<file path="src/rtl/imem_boot_pkg.sv">
// Shared constants for the instruction-memory boot loader: state encoding,
// header length, write mask and the byte-lane insert helper.
package imem_boot_pkg;

    localparam logic [2:0] StIdle  = 3'd0;
    localparam logic [2:0] StHdr   = 3'd1;
    localparam logic [2:0] StData  = 3'd2;
    localparam logic [2:0] StCsum  = 3'd3;
    localparam logic [2:0] StDone  = 3'd4;
    localparam logic [2:0] StError = 3'd5;

    localparam int unsigned HdrBytes = 4;
    localparam logic [3:0]  WordMask = 4'hF;

    typedef logic [31:0] word_t;

    // Little-endian placement: lane 0 lands in bits [7:0].
    function automatic word_t insert_byte(input word_t word, input logic [1:0] lane,
                                          input logic [7:0] data);
        word_t w;
        w = word;
        w[{lane, 3'b000} +: 8] = data;
        return w;
    endfunction

endpackage

</file>
<file path="src/rtl/imem_word_assembler.sv">
// Collects four accepted bytes into a little-endian 32-bit word; done_o and
// word_o are combinational so the consumer sees the full word on the 4th byte.
module imem_word_assembler
    import imem_boot_pkg::*;
(
    input  logic        clk_i,
    input  logic        rst_i,
    input  logic        clear_i,
    input  logic        valid_i,
    input  logic [7:0]  byte_i,
    output logic [31:0] word_o,
    output logic        done_o
);

    localparam int unsigned LaneW = $clog2(HdrBytes);

    logic [LaneW-1:0] lane_q, lane_d;
    word_t            word_q, word_d;

    always_comb begin
        word_o = insert_byte(word_q, lane_q, byte_i);
        done_o = valid_i && (lane_q == LaneW'(HdrBytes - 1));
        lane_d = lane_q;
        word_d = word_q;
        if (clear_i) begin
            lane_d = '0;
        end else if (valid_i) begin
            lane_d = lane_q + LaneW'(1);
            word_d = word_o;
        end
    end

    always_ff @(posedge clk_i or posedge rst_i) begin
        if (rst_i) begin
            lane_q <= '0;
            word_q <= '0;
        end else begin
            lane_q <= lane_d;
            word_q <= word_d;
        end
    end

endmodule

</file>
<file path="src/rtl/imem_boot_ctrl.sv">
// Boot loader: length-prefixed byte stream -> instruction memory writes, with
// CPU pause/restart. Optional trailer checksum under IMEM_BOOT_CHECKSUM_EN.
module imem_boot_ctrl
    import imem_boot_pkg::*;
#(
    parameter int unsigned SIZE      = 1024,
    parameter logic [31:0] BASE_ADDR = 32'h0000_0000,
    parameter bit          AUTO_BOOT = 1'b1
) (
    input  logic        clk_i,
    input  logic        rst_i,
    input  logic        boot_req_i,
    input  logic [7:0]  rx_data_i,
    input  logic        rx_valid_i,
    output logic        rx_ready_o,
    output logic        imem_we_o,
    output logic [31:0] imem_waddr_o,
    output logic [31:0] imem_wdata_o,
    output logic [3:0]  imem_wmask_o,
    output logic        cpu_pause_o,
    output logic        cpu_restart_o,
    output logic        boot_busy_o,
    output logic        boot_err_o
);

`ifdef IMEM_BOOT_CHECKSUM_EN
    localparam logic [2:0] StPostData = StCsum;
`else
    localparam logic [2:0] StPostData = StDone;
`endif
    localparam logic [2:0] StReset = AUTO_BOOT ? StHdr : StIdle;

    logic [2:0]  state_q, state_d;
    logic [31:0] word_cnt_q, word_cnt_d;
    logic [31:0] addr_q, addr_d;
    logic [31:0] waddr_q, waddr_d;
    logic [31:0] wdata_q, wdata_d;
    logic        we_q, we_d;
    logic        rx_ready_q, rx_ready_d;
    logic        busy_q, busy_d;
    logic        err_q, err_d;
    logic        pause_q, pause_d;
    logic        restart_q, restart_d;
`ifdef IMEM_BOOT_CHECKSUM_EN
    logic [31:0] csum_q, csum_d;
`endif

    logic        accept;
    logic        asm_clear;
    logic        asm_done;
    logic [31:0] asm_word;

    assign accept    = rx_valid_i && rx_ready_q;
    assign asm_clear = !(state_q == StHdr || state_q == StData || state_q == StCsum);

    imem_word_assembler u_asm (
        .clk_i   (clk_i),
        .rst_i   (rst_i),
        .clear_i (asm_clear),
        .valid_i (accept),
        .byte_i  (rx_data_i),
        .word_o  (asm_word),
        .done_o  (asm_done)
    );

    always_comb begin
        state_d    = state_q;
        word_cnt_d = word_cnt_q;
        addr_d     = addr_q;
        waddr_d    = waddr_q;
        wdata_d    = wdata_q;
        we_d       = 1'b0;
`ifdef IMEM_BOOT_CHECKSUM_EN
        csum_d     = csum_q;
`endif
        unique case (state_q)
            StIdle: begin
                if (boot_req_i) state_d = StHdr;
            end
            StHdr: begin
                if (asm_done) begin
                    word_cnt_d = asm_word;
                    addr_d     = BASE_ADDR;
`ifdef IMEM_BOOT_CHECKSUM_EN
                    csum_d     = '0;
`endif
                    if (asm_word == '0) begin
                        state_d = StPostData;
                    end else if (asm_word > 32'(SIZE)) begin
                        state_d = StError;
                    end else begin
                        state_d = StData;
                    end
                end
            end
            StData: begin
                if (asm_done) begin
                    we_d       = 1'b1;
                    waddr_d    = addr_q;
                    wdata_d    = asm_word;
                    addr_d     = addr_q + 32'd4;
                    word_cnt_d = word_cnt_q - 32'd1;
`ifdef IMEM_BOOT_CHECKSUM_EN
                    csum_d     = csum_q + asm_word;
`endif
                end else if (word_cnt_q == '0) begin
                    // Final write is on the bus this cycle; leave afterwards.
                    state_d = StPostData;
                end
            end
`ifdef IMEM_BOOT_CHECKSUM_EN
            StCsum: begin
                if (asm_done) state_d = (asm_word == csum_q) ? StDone : StError;
            end
`endif
            StDone: begin
                state_d = boot_req_i ? StHdr : StIdle;
            end
            StError: begin
                if (boot_req_i) state_d = StHdr;
            end
            default: begin
                state_d = StIdle;
            end
        endcase

        // Status outputs are registered from the next state so they track
        // state_q, except right after reset where they hold reset values.
        busy_d     = (state_d == StHdr) || (state_d == StData) || (state_d == StCsum);
        rx_ready_d = (state_d == StHdr) || (state_d == StCsum) ||
                     ((state_d == StData) && (word_cnt_d != '0));
        err_d      = (state_d == StError);
        pause_d    = (state_d != StIdle);
        restart_d  = (state_d == StDone);
    end

    always_ff @(posedge clk_i or posedge rst_i) begin
        if (rst_i) begin
            state_q    <= StReset;
            word_cnt_q <= '0;
            addr_q     <= BASE_ADDR;
            waddr_q    <= BASE_ADDR;
            wdata_q    <= '0;
            we_q       <= 1'b0;
            rx_ready_q <= 1'b0;
            busy_q     <= 1'b0;
            err_q      <= 1'b0;
            pause_q    <= 1'b1;
            restart_q  <= 1'b0;
        end else begin
            state_q    <= state_d;
            word_cnt_q <= word_cnt_d;
            addr_q     <= addr_d;
            waddr_q    <= waddr_d;
            wdata_q    <= wdata_d;
            we_q       <= we_d;
            rx_ready_q <= rx_ready_d;
            busy_q     <= busy_d;
            err_q      <= err_d;
            pause_q    <= pause_d;
            restart_q  <= restart_d;
        end
    end

`ifdef IMEM_BOOT_CHECKSUM_EN
    always_ff @(posedge clk_i or posedge rst_i) begin
        if (rst_i) begin
            csum_q <= '0;
        end else begin
            csum_q <= csum_d;
        end
    end
`endif

    assign rx_ready_o    = rx_ready_q;
    assign imem_we_o     = we_q;
    assign imem_waddr_o  = waddr_q;
    assign imem_wdata_o  = wdata_q;
    assign imem_wmask_o  = we_q ? WordMask : 4'h0;
    assign cpu_pause_o   = pause_q;
    assign cpu_restart_o = restart_q;
    assign boot_busy_o   = busy_q;
    assign boot_err_o    = err_q;

endmodule

</file>
<file path="config.mk">
export PLATFORM = ihp-sg13g2
export DESIGN_NAME = imem_boot_ctrl
export DESIGN_NICKNAME = d
export VERILOG_FILES = /design/src/rtl/imem_boot_pkg.sv /design/src/rtl/imem_word_assembler.sv /design/src/rtl/imem_boot_ctrl.sv
export SDC_FILE = /design/constraint.sdc
export NUM_CORES = 1
export LEC_CHECK = 0
export BUFFER_PORTS_ARGS = -buffer_cell sg13g2_buf_2
export CAP_MARGIN = 20
export CORE_MARGIN = 22
export CORE_UTILIZATION = 48
export DETAILED_ROUTE_END_ITERATION = 8
export PLACE_DENSITY = 0.67
export SLEW_MARGIN = 10
export SYNTH_ARGS = -nofsm -noshare
export SYNTH_HDL_FRONTEND = slang
export SYNTH_SLANG_ARGS = --single-unit
</file>
<file path="constraint.sdc">
create_clock -name clk_i -period 5.4 [get_ports clk_i]
set_input_delay 1.08 -clock clk_i [delete_from_list [all_inputs] [get_ports clk_i]]
set_output_delay 1.08 -clock clk_i [all_outputs]
set_load 0.1 [all_outputs]
</file>
# After elaboration in Yosys (flattened, before gate mapping)
# Index checks and enable logic that the tools add are counted.
# totals
ff_bits,171
in_bits,12
output_inout_bits,74
# classes
addsub,4
reduce_logical,19
n_lt_le_gt_ge,1
n_shift,2
mux,20
eq_ne,14
# op_table
cell,n
$mux 32,4
$pmux 32 s2,2
$logic_not 32->1,2
$add 32x3->32 const B,1
$bwmux 32,1
$gt 32x11->1 const B,1
$reduce_bool 32->1,1
$shift 8x7->32 const A,1
$shiftx 8x7->32,1
$sub 32x1->32 const B,1
$mux 3,6
$eq 3x2->1 const B,4
$eq 3x3->1 const B,4
$pmux 3 s4,1
$neg 5->7,1
$eq 3x1->1 const B,2
$logic_or 1x1->1,6
$mux 2,2
$mux 4,1
$ne 2x2->1 const B,2
$reduce_and 2->1,2
$logic_and 1x1->1,3
$logic_not 3->1,1
$mux 1,3
other kinds (7),7

# Logic depth before layout (Yosys ltp)
# Gate-level depths: netlist (run 1).
# logic_depth
ltp_word,11
ltp_mapped,12
mapped_depth_nobuf,9

# Hierarchy
# A second synthesis (run 1) with hierarchy kept.
# hier_totals
cells_unflattened,793
area_unflattened_um2,15222.1
# modules_own_cells
mod,area_each_um2,seq_area_each_um2,instances,cells_each
imem_boot_ctrl,12132.1,6515.5,1,672
imem_word_assembler,3089.9,1665.6,1,121

# Worst setup path after synthesis (run 1)
# No wires, ideal clock.
# synth_timing
path_kind,input to register
start,input port rx_valid_i
end,register rx_ready_q (netlist: rx_ready_o)
n_path_buf,3
path_stages,11
setup_ns,0.126
slack_ns,2.875
arrival_ns,2.399
t_required_ns,5.274
cell_sequence,and4_1 > buf_8 > and4_1 > buf_8 > buf_16 > nand4_1 > a221oi_1 > nand4_1 > or4_1 > nor4_2 > o21ai_1
# synth_between
elab_chain_cells,7
elab_cells_between_ends,15
# synth_rtl
item,line,source
"start, declared",imem_boot_ctrl.sv:14,"input logic rx_valid_i,"
$logic_and 1x1->1 *,imem_boot_ctrl.sv:53,assign accept = rx_valid_i && rx_ready_q;
$logic_and 1x1->1 *,imem_word_assembler.sv:22,done_o = valid_i && (lane_q == LaneW'(HdrBytes - 1));
$mux 32 (tied with other cells),imem_boot_ctrl.sv:97,if (asm_done) begin
$pmux 32 s2 / $pmux 3 s4 (equally long branches),imem_boot_ctrl.sv:76,unique case (state_q)
$reduce_bool 32->1 (tied with other cells),imem_boot_ctrl.sv:131,((state_d == StData) && (word_cnt_d != '0));
$logic_and 1x1->1 / $logic_or 1x1->1 (equally long branches),"imem_boot_ctrl.sv:131, imem_boot_ctrl.sv:130",
$logic_or 1x1->1 *,imem_boot_ctrl.sv:130,rx_ready_d = (state_d == StHdr) || (state_d == StCsum) ||
via rx_ready_d,imem_boot_ctrl.sv:39,"logic rx_ready_q, rx_ready_d;"
"end signal, assigned",imem_boot_ctrl.sv:157,rx_ready_q <= rx_ready_d;
"end, declared",imem_boot_ctrl.sv:39,
# Mark *: on every way through the listed nets, which the timed path passes. The rest lies on a longest branch.
# A chain may end at the register's enable or synchronous reset.

# Worst setup path after layout (run 1)
# layout_timing
start,input port rx_valid_i
end,register addr_q[17]
# layout_between
elab_chain_cells,4
elab_cells_between_ends,5
# layout_rtl
item,line,source
$logic_and 1x1->1 *,imem_boot_ctrl.sv:53,
$logic_and 1x1->1 *,imem_word_assembler.sv:22,
$ne 2x2->1 (no source line),n/a,
$reduce_and 3->1 (no source line) *,n/a,
"end signal, assigned",imem_boot_ctrl.sv:153,addr_q <= addr_d;
"end, declared",imem_boot_ctrl.sv:35,"logic [31:0] addr_q, addr_d;"
# Mark *: on every way between the ends. The rest lies on a longest branch, timed or not.

==> results of run 1 <==
area by class of cell:
class                           count  area share, %
Clock buffer                       49           8.46
Clock inverter                      7          0.214
Inverter                           43           1.32
Multi-Input combinational cell    559           36.8
Sequential cell                   167           46.0
Tie cell                            2         0.0816
Timing Repair Buffer              155           7.17
Yosys cell counts (all sizes together), types with 3 or more instances:
cell    count  area share [%]
or3        11            0.89
o21ai      35             2.0
nand2b      7            0.40
nor2       63             2.9
or2         8            0.46
a22oi      11            0.76
nor3       45             2.7
nand2      60             2.8
xor2       15             1.4
nand3      27             1.6
and3        7            0.56
and2       26             1.5
nand4      21             1.5
or4         7            0.65
buf        74             5.0
inv        43             1.5
a21o        3            0.24
a221oi      9            0.83
dfrbpq    167              52
nor4       27             2.0
and4       15             1.4
nand3b      4            0.32
a21oi      23             1.3
xnor2       5            0.46
mux2      129              15
worst max-delay path, cell delays in order:
cell	delay [ns]
buf_2	0.08
nand4_1	0.41
or2_1	0.31
buf_1	0.19
buf_1	0.20
nor2_1	0.15
and2_1	0.17
nand3_1	0.15
nor2_1	0.12
mux2_1	0.19
inv_1	0.03
logic make-up after synthesis:
logic type | after synthesis | share of synthesized area, %
AND/OR/NAND/NOR | 329 | 19.7
flip-flops | 167 | 51.9
multiplexers | 129 | 14.9
buffers and inverters | 117 | 6.47
AO/OA/AOI/OAI | 81 | 5.17
XOR/XNOR | 20 | 1.84
other | 1 | 0.0461
report_power, final:
part | internal [uW] | switching (uW)
logic | 402 | 557
clock network | 882 | 403
registers | 2010 | 158
path summary, 6_finish.rpt:
kind	endpoint	slack, ns	start
max	addr_q[17]$_DFFE_PP0P_	2.57	rx_valid_i
min	imem_wdata_o[6]$_DFFE_PP0P_	0.29	imem_wdata_o[6]$_DFFE_PP0P_
max reg2reg	addr_q[17]$_DFFE_PP0P_	2.97	u_asm.lane_q[0]$_DFFE_PP0P_
min reg2reg	imem_wdata_o[6]$_DFFE_PP0P_	0.29	imem_wdata_o[6]$_DFFE_PP0P_
max in group asynchronous	u_asm.word_q[13]$_DFFE_PP0P_	3.19	rst_i
min in group asynchronous	imem_waddr_o[10]$_DFFE_PP0P_	0.99	rst_i
per-stage QoR:
step / worst slack (ns) / hold WS [ns] / total power (uW)
finish: 2.57 / 0.285 / 4420
global route: 2.49 / 0.319 / 4590
CTS: 2.66 / 0.288 / 4410
detailed placement: 2.27 / 0.282 / 3130
global placement: 2.36 / 0.275 / 3120
floorplan: 1.27 / 0.291 / 2910
sequential cells by signal, indices dropped and copies added (netlist names):
register	flops
imem_wdata_o	32
u_asm.word_q	32
word_cnt_q	32
addr_q	30
imem_waddr_o	30
state_q	3
u_asm.lane_q	2
boot_busy_o	1
boot_err_o	1
cpu_pause_o	1
cpu_restart_o	1
imem_we_o	1
rx_ready_o	1
layer usage:
metal | share of wire, % | GRT usage [%] | vias up
Metal1 | - | - | 3357
Metal2 | 47 | 19.1 | 3108
Metal3 | 48 | 14.5 | 216
Metal4 | 4.9 | 0.217 | 14
Metal5 | 0.35 | 0 | -
==> metrics.yaml, run 1 <==
critPathArrivalTime_ns: 3.08
fin_setup_tns_ns: 0
antenna_found_initial: 0
fin_area_um2: 17800
routed-wl-metal3_mm: 15.2
area_growth_pct: 12.9
start_kind: "input port"
globalplace.congestion: 0.519
synthCells: 844
post_cts_resized: 0
slew_headroom_pct: 76.2
wl_metal2_mm: 14.8
fmax_ghz: 0.354
maxCapViolations: 0
clk_latency_ns: 0.38
ios: 86
multi_input_area_um2: 6540
final_hold_viol_count: 0
diodes: 0
vdd_ir_drop_max_v: 0.00411
yosysWarnings: 1
grtUsageTotal_pct: 8.33
seqCellArea_um2: 8180
final_cell_count_no_fill: 982
end_kind: "flop"
die_x_um: 225
syn_area_per_cell_um2: 18.7
ctsHoldBuffers: 0
grt_pass1_wl_mm: 48.7
path_max_fanout: 8
postCtsSetupBuffers: 0
drc: 0
start_util_pct: 49.0
synthFlopType: "dfrbpq_1"
yosysSeqAreaShare_pct: 51.9
num_vias: 6695
io_buffers: 83
fp.dieArea_um2: 50700
cts_sinks: 167
utilization_pct: 55.3
critPathKind: "input port to flop"
drt_iter0_drc: 387
final_antenna_net_count: 0
numCtsBuffers: 49
rows: 47
power_density_nw_per_um2: 248
p_leak_uw: 1.01
required_ns: 5.66
hold_class: "flop to flop"
htreeDepth: 5
fin_crit_ns: 2.83
viasPerCell: 6.82
whs_path_depth: 2
core-area_um2: 32100
syn-cell-area_um2: 15700
n_tap_cell: 0
drv_fanout: 1
placed_cell_area_um2: 16200
wl_mm: 31.6
fin_nets: 989
rsz0062_at_grt: "no"
synth_cell_type_count: 36
fillers: 1700
metal4WireLength_mm: 1.55
violations: "fanout limit"
finalSetupViolCount: 0
period_share_pct: 52.3
clk_pin_slew_ns: 0.02
status: "finished, violations left"
grt_pass1_vias: 7026
root_buffer: "buf_8"
final_common_cell: "dfrbpq_1"
overflow: 0
cts_buffer_depth: 3
die_y_um: 225
wl_per_cell_um: 32.2
grt_max_degree: 17
skew_ns: 0.00817
firstDrtPassIters: 5
drive_above_1_share_pct: 14.3
slew_violations: 0
dp_hpwl_mm: 24.4
final_cell_mix: "dfrbpq_1 (167), mux2_1 (129), buf_2 (83)"
worst_pin_slew_ns: 0.596
rr_worst_depth: 11
dp_cells: 926
yosys_register_bits: 167
cts_tree: "built"
Power figures use the tool's default switching activity.
==> run 2: changes to the inputs <==
clock period = 2.7 ns   (was 5.4 ns; I/O delays follow)
==> metrics.yaml, run 2 (synthesis results as in run 1) <==
dp_hpwl_mm: 24.7
core-area_um2: 32100
numCtsBuffers: 49
drv_fanout: 1
wl_mm: 32.0
drt_iter0_drc: 360
period_share_pct: 82.9
critPathKind: "flop to flop"
fillers: 1679
slew_headroom_pct: 73.0
cts_sinks: 167
grtUsageTotal_pct: 8.43
ctsHoldBuffers: 0
hold_class: "flop to flop"
worst_pin_slew_ns: 0.676
start_util_pct: 49.0
pwr-share-comb_pct: 21.6
hold_path_startpoint: "imem_wdata_o[6]$_DFFE_PP0P_"
drive_above_1_share_pct: 14.6
status: "finished, violations left"
fmax_ghz: 0.447
skew_ns: 0.00676
slew_violations: 0
root_buffer: "buf_8"
r2r_slack_ns: 0.46
fin_nets: 995
ios: 86
start_kind: "flop"
finalSetupViolCount: 0
die_x_um: 225
cts_buffer_depth: 3
whs_path_depth: 2
area_growth_pct: 13.4
routed-wl-metal3_mm: 15.1
p_sw_share_pct: 25.4
rr_worst_depth: 9
postCtsSetupBuffers: 0
n_tap_cell: 0
fin_setup_tns_ns: 0
critPathArrivalTime_ns: 2.48
htreeDepth: 5
wl_metal2_mm: 15.3
rsz0062_at_grt: "no"
pwr-share-seq_pct: 49.3
final_hold_viol_count: 0
maxCapViolations: 0
clk_latency_ns: 0.37
grt_pass1_wl_mm: 49.1
post_cts_resized: 0
switching_power_uw: 2250
grt_pass1_vias: 7094
violations: "fanout limit"
seqCellArea_um2: 8180
internal_power_uw: 6600
total_power_uw: 8850
end_kind: "flop"
multi_input_area_um2: 6540
antenna_found_initial: 0
dr.max_layer_used: "Metal5"
io_buffers: 83
power_density_nw_per_um2: 496
clk_pin_slew_ns: 0.02
p_leak_uw: 1.02
fin_crit_ns: 2.24
vdd_ir_drop_max_v: 0.00597
fp.dieArea_um2: 50700
grt_max_degree: 17
p_clk_share_pct: 29.1
wl_per_cell_um: 32.4
diodes: 0
rows: 47
globalplace.congestion: 0.524
metal4WireLength_mm: 1.45
path_max_fanout: 8
firstDrtPassIters: 4
cts_tree: "built"
final_cell_mix: "dfrbpq_1 (167), mux2_1 (129), buf_2 (85)"
r2r-start: "rx_ready_o$_DFF_PP0_"
reg2reg_to: "rx_ready_o$_DFF_PP0_"
final_antenna_net_count: 0
whs_endpoint: "imem_wdata_o[6]$_DFFE_PP0P_"
required_ns: 2.94
drc: 0
die_y_um: 225
overflow: 0
viasPerCell: 6.85
final_common_cell: "dfrbpq_1"
num_vias: 6768
-- run 2: cell count changes in the layout (fill, tap and decap cells not counted) --
cell	delta
inv_2	+1
buf_1	+3
buf_8	+1
inv_1	-1
buf_2	+2
-- run 2: how the worst max path moves through the flow --
stage,startpoint,endpoint,slack [ns]
finish,rx_ready_o$_DFF_PP0_,rx_ready_o$_DFF_PP0_,0.46
global route,u_asm.lane_q[0]$_DFFE_PP0P_,rx_ready_o$_DFF_PP0_,0.28
CTS,rx_ready_o$_DFF_PP0_,rx_ready_o$_DFF_PP0_,0.48
detailed placement,rx_valid_i,rx_ready_o$_DFF_PP0_,0.22
global placement,rx_valid_i,rx_ready_o$_DFF_PP0_,0.29
floorplan,rst_i,addr_q[10]$_DFFE_PP0P_,0.51
-- run 2: worst max-delay path: stages (launching register included) --
cell and delay, ns:
dfrbpq_1 0.29, and4_1 0.34, and4_1 0.29, buf_1 0.21
nand4_1 0.15, a221oi_1 0.26, nand4_1 0.15, or4_1 0.21
nor4_2 0.14, o21ai_1 0.08
-- run 2: per-layer routing --
layer | vias up | global-route usage, %
Metal3 | 228 | 14.3
Metal2 | 3157 | 19.9
Metal5 | - | 0
Metal4 | 10 | 0.182
Metal1 | 3373 | -
-- run 2: area by class of cell --
class                           count  area share [%]
Tie cell                            2          0.0813
Clock inverter                      7           0.213
Clock buffer                       49            8.42
Sequential cell                   167            45.8
Multi-Input combinational cell    559            36.6
Timing Repair Buffer              161            7.50
Inverter                           43            1.32
-- run 2: through the flow --
step	instances	util, %	worst slack, ns	area, um2	hold slack [ns]
CTS	988	55.5	0.485	17900	0.288
floorplan	845	-	0.506	15800	0.291
finish	988	55.5	0.463	17900	0.290
global placement	932	50.7	0.293	16300	0.273
global route	988	55.5	0.276	17900	0.303
detailed placement	932	50.7	0.223	16300	0.281
-- run 2: power groups by stage --
| stage | sequential, uW | combinational [uW] | clock (uW) |
|---|---|---|---|
| floorplan | 4300 | 1510 | 0 |
| global placement | 4370 | 1880 | 0 |
| detailed placement | 4380 | 1890 | 0 |
| CTS | 4350 | 1900 | 2600 |
| global route | 4400 | 2080 | 2720 |
| finish | 4360 | 1910 | 2570 |
==> run 3: changes to the inputs <==
PLACE_DENSITY = 0.7   (was 0.67)
clock period = 1.9 ns   (was 2.7 ns; I/O delays follow)
==> metrics.yaml, run 3 (synthesis results as in run 1) <==
status: "finished, violations left"
violations: "fanout limit"
fin_area_um2: 18900
wl_mm: 33.2
maxCapViolations: 0
rr_worst_depth: 10
start_kind: "flop"
vdd_ir_drop_max_v: 0.00552
pwr-share-comb_pct: 24.0
io_buffers: 83
final_common_cell: "dfrbpq_1"
htreeDepth: 5
viasPerCell: 6.45
fmax_ghz: 0.545
internal_power_uw: 9630
core-area_um2: 32100
area_growth_pct: 19.8
drc: 0
n_tap_cell: 0
die_y_um: 225
hold_path_startpoint: "rx_data_i[2]"
total_power_uw: 13000
critPathArrivalTime_ns: 2.09
wl_per_cell_um: 30.2
drt_iter0_drc: 335
worst_pin_slew_ns: 0.297
p_clk_share_pct: 28.4
drv_fanout: 1
drive_above_1_share_pct: 16.9
ios: 86
fp.dieArea_um2: 50700
firstDrtPassIters: 5
final_cell_count_no_fill: 1102
cts_buffer_depth: 3
p_leak_uw: 0.965
slew_headroom_pct: 88.2
globalplace.congestion: 0.535
hold_class: "input port to flop"
fin_crit_ns: 1.84
cts_tree: "built"
fin_nets: 1108
finalSetupViolCount: 0
final_hold_viol_count: 0
overflow: 0
power_density_nw_per_um2: 688
grt_pass1_vias: 7393
critPathKind: "flop to flop"
r2r_slack_ns: 0.06
skew_ns: 0.0117
root_buffer: "buf_8"
slew_violations: 0
switching_power_uw: 3360
num_vias: 7104
whs_endpoint: "u_asm.word_q[26]$_DFFE_PP0P_"
required_ns: 2.15
fin_setup_tns_ns: 0
clk_latency_ns: 0.38
grt_pass1_wl_mm: 50.3
dp_slack_ns: -0.141
end_kind: "flop"
start_util_pct: 49.0
pwr-share-seq_pct: 47.6
rows: 47
die_x_um: 225
dp_hpwl_mm: 25.6
clk_pin_slew_ns: 0.03
reg2reg_to: "rx_ready_o$_DFF_PP0_"
path_max_fanout: 7
whs_path_depth: 2
grtUsageTotal_pct: 8.61
final_antenna_net_count: 0
fillers: 1626
diodes: 0
worst_slack_ns: 0.0648
period_share_pct: 96.6
p_sw_share_pct: 25.9
grt_max_degree: 17
cts_sinks: 167
placed_cell_area_um2: 17200
r2r-start: "u_asm.lane_q[1]$_DFFE_PP0P_"
final_cell_mix: "dfrbpq_1 (165), buf_1 (156), mux2_1 (129)"
numCtsBuffers: 49
dp_cells: 1034
antenna_found_initial: 0
[run 3: routing by layer]
layer / GRT usage, % / wire length [um]
Metal5: 0 / 31
Metal4: 0.234 / 1470
Metal3: 14.5 / 15500
Metal2: 20.4 / 16300
[run 3: how the worst max path moves through the flow]
stage	to	slack (ns)	from	cells past startpoint
2_1_floorplan	rx_ready_o$_DFF_PP0_	0.06	rx_ready_o$_DFF_PP0_	11
3_3_place_gp	rx_ready_o$_DFF_PP0_	-0.07	rx_valid_i	11
3_5_place_dp	rx_ready_o$_DFF_PP0_	-0.14	rx_valid_i	11
4_1_cts	rx_ready_o$_DFF_PP0_	0.03	u_asm.lane_q[0]$_DFFE_PP0P_	9
5_1_grt	rx_ready_o$_DFF_PP0_	-0.03	u_asm.lane_q[1]$_DFFE_PP0P_	10
6_report	rx_ready_o$_DFF_PP0_	0.06	u_asm.lane_q[1]$_DFFE_PP0P_	10
[run 3: through the flow]
stage | utilization, % | hold slack (ns)
after floorplan | - | 0.291
after global routing | 58.7 | 0.263
after detailed placement | 53.4 | 0.286
after global placement | 53.4 | 0.273
final | 58.7 | 0.274
after CTS | 58.2 | 0.254
[run 3: cell type report]
cell class / count / area, um2 / area share [%]
sequential: 167 / 8180 / 43.4
clock buffer: 50 / 1510 / 8.01
inverter: 43 / 240 / 1.27
clock inverter: 7 / 38.1 / 0.202
timing repair buffer: 274 / 2290 / 12.1
tie: 2 / 14.5 / 0.0769
multi-input combinational: 559 / 6590 / 34.9
[run 3: critical path: stages, from the launching register on]
cell and delay (ns):
dfrbpq_1 0.23, and4_1 0.23, buf_4 0.14, nand2_1 0.09, buf_8 0.11, and2_1 0.08
a221oi_1 0.24, nand4_1 0.15, or4_1 0.22, nor4_2 0.14, o21ai_1 0.08
[run 3: power by group through the flow]
stage / clock network (uW) / logic (uW) / registers (uW)
2_1_floorplan: 0 / 2140 / 6100
3_3_place_gp: 0 / 2960 / 6190
3_5_place_dp: 0 / 2990 / 6200
4_1_cts: 3710 / 3010 / 6170
5_1_grt: 3860 / 3370 / 6240
6_report: 3690 / 3110 / 6180
[run 3: timing repair]
action | in CTS | in global routing
setup buffers | 0 | 11
endpoints found under the setup margin | 0 | 7
hold buffers | 0 | 0
resized for setup | 0 | 14
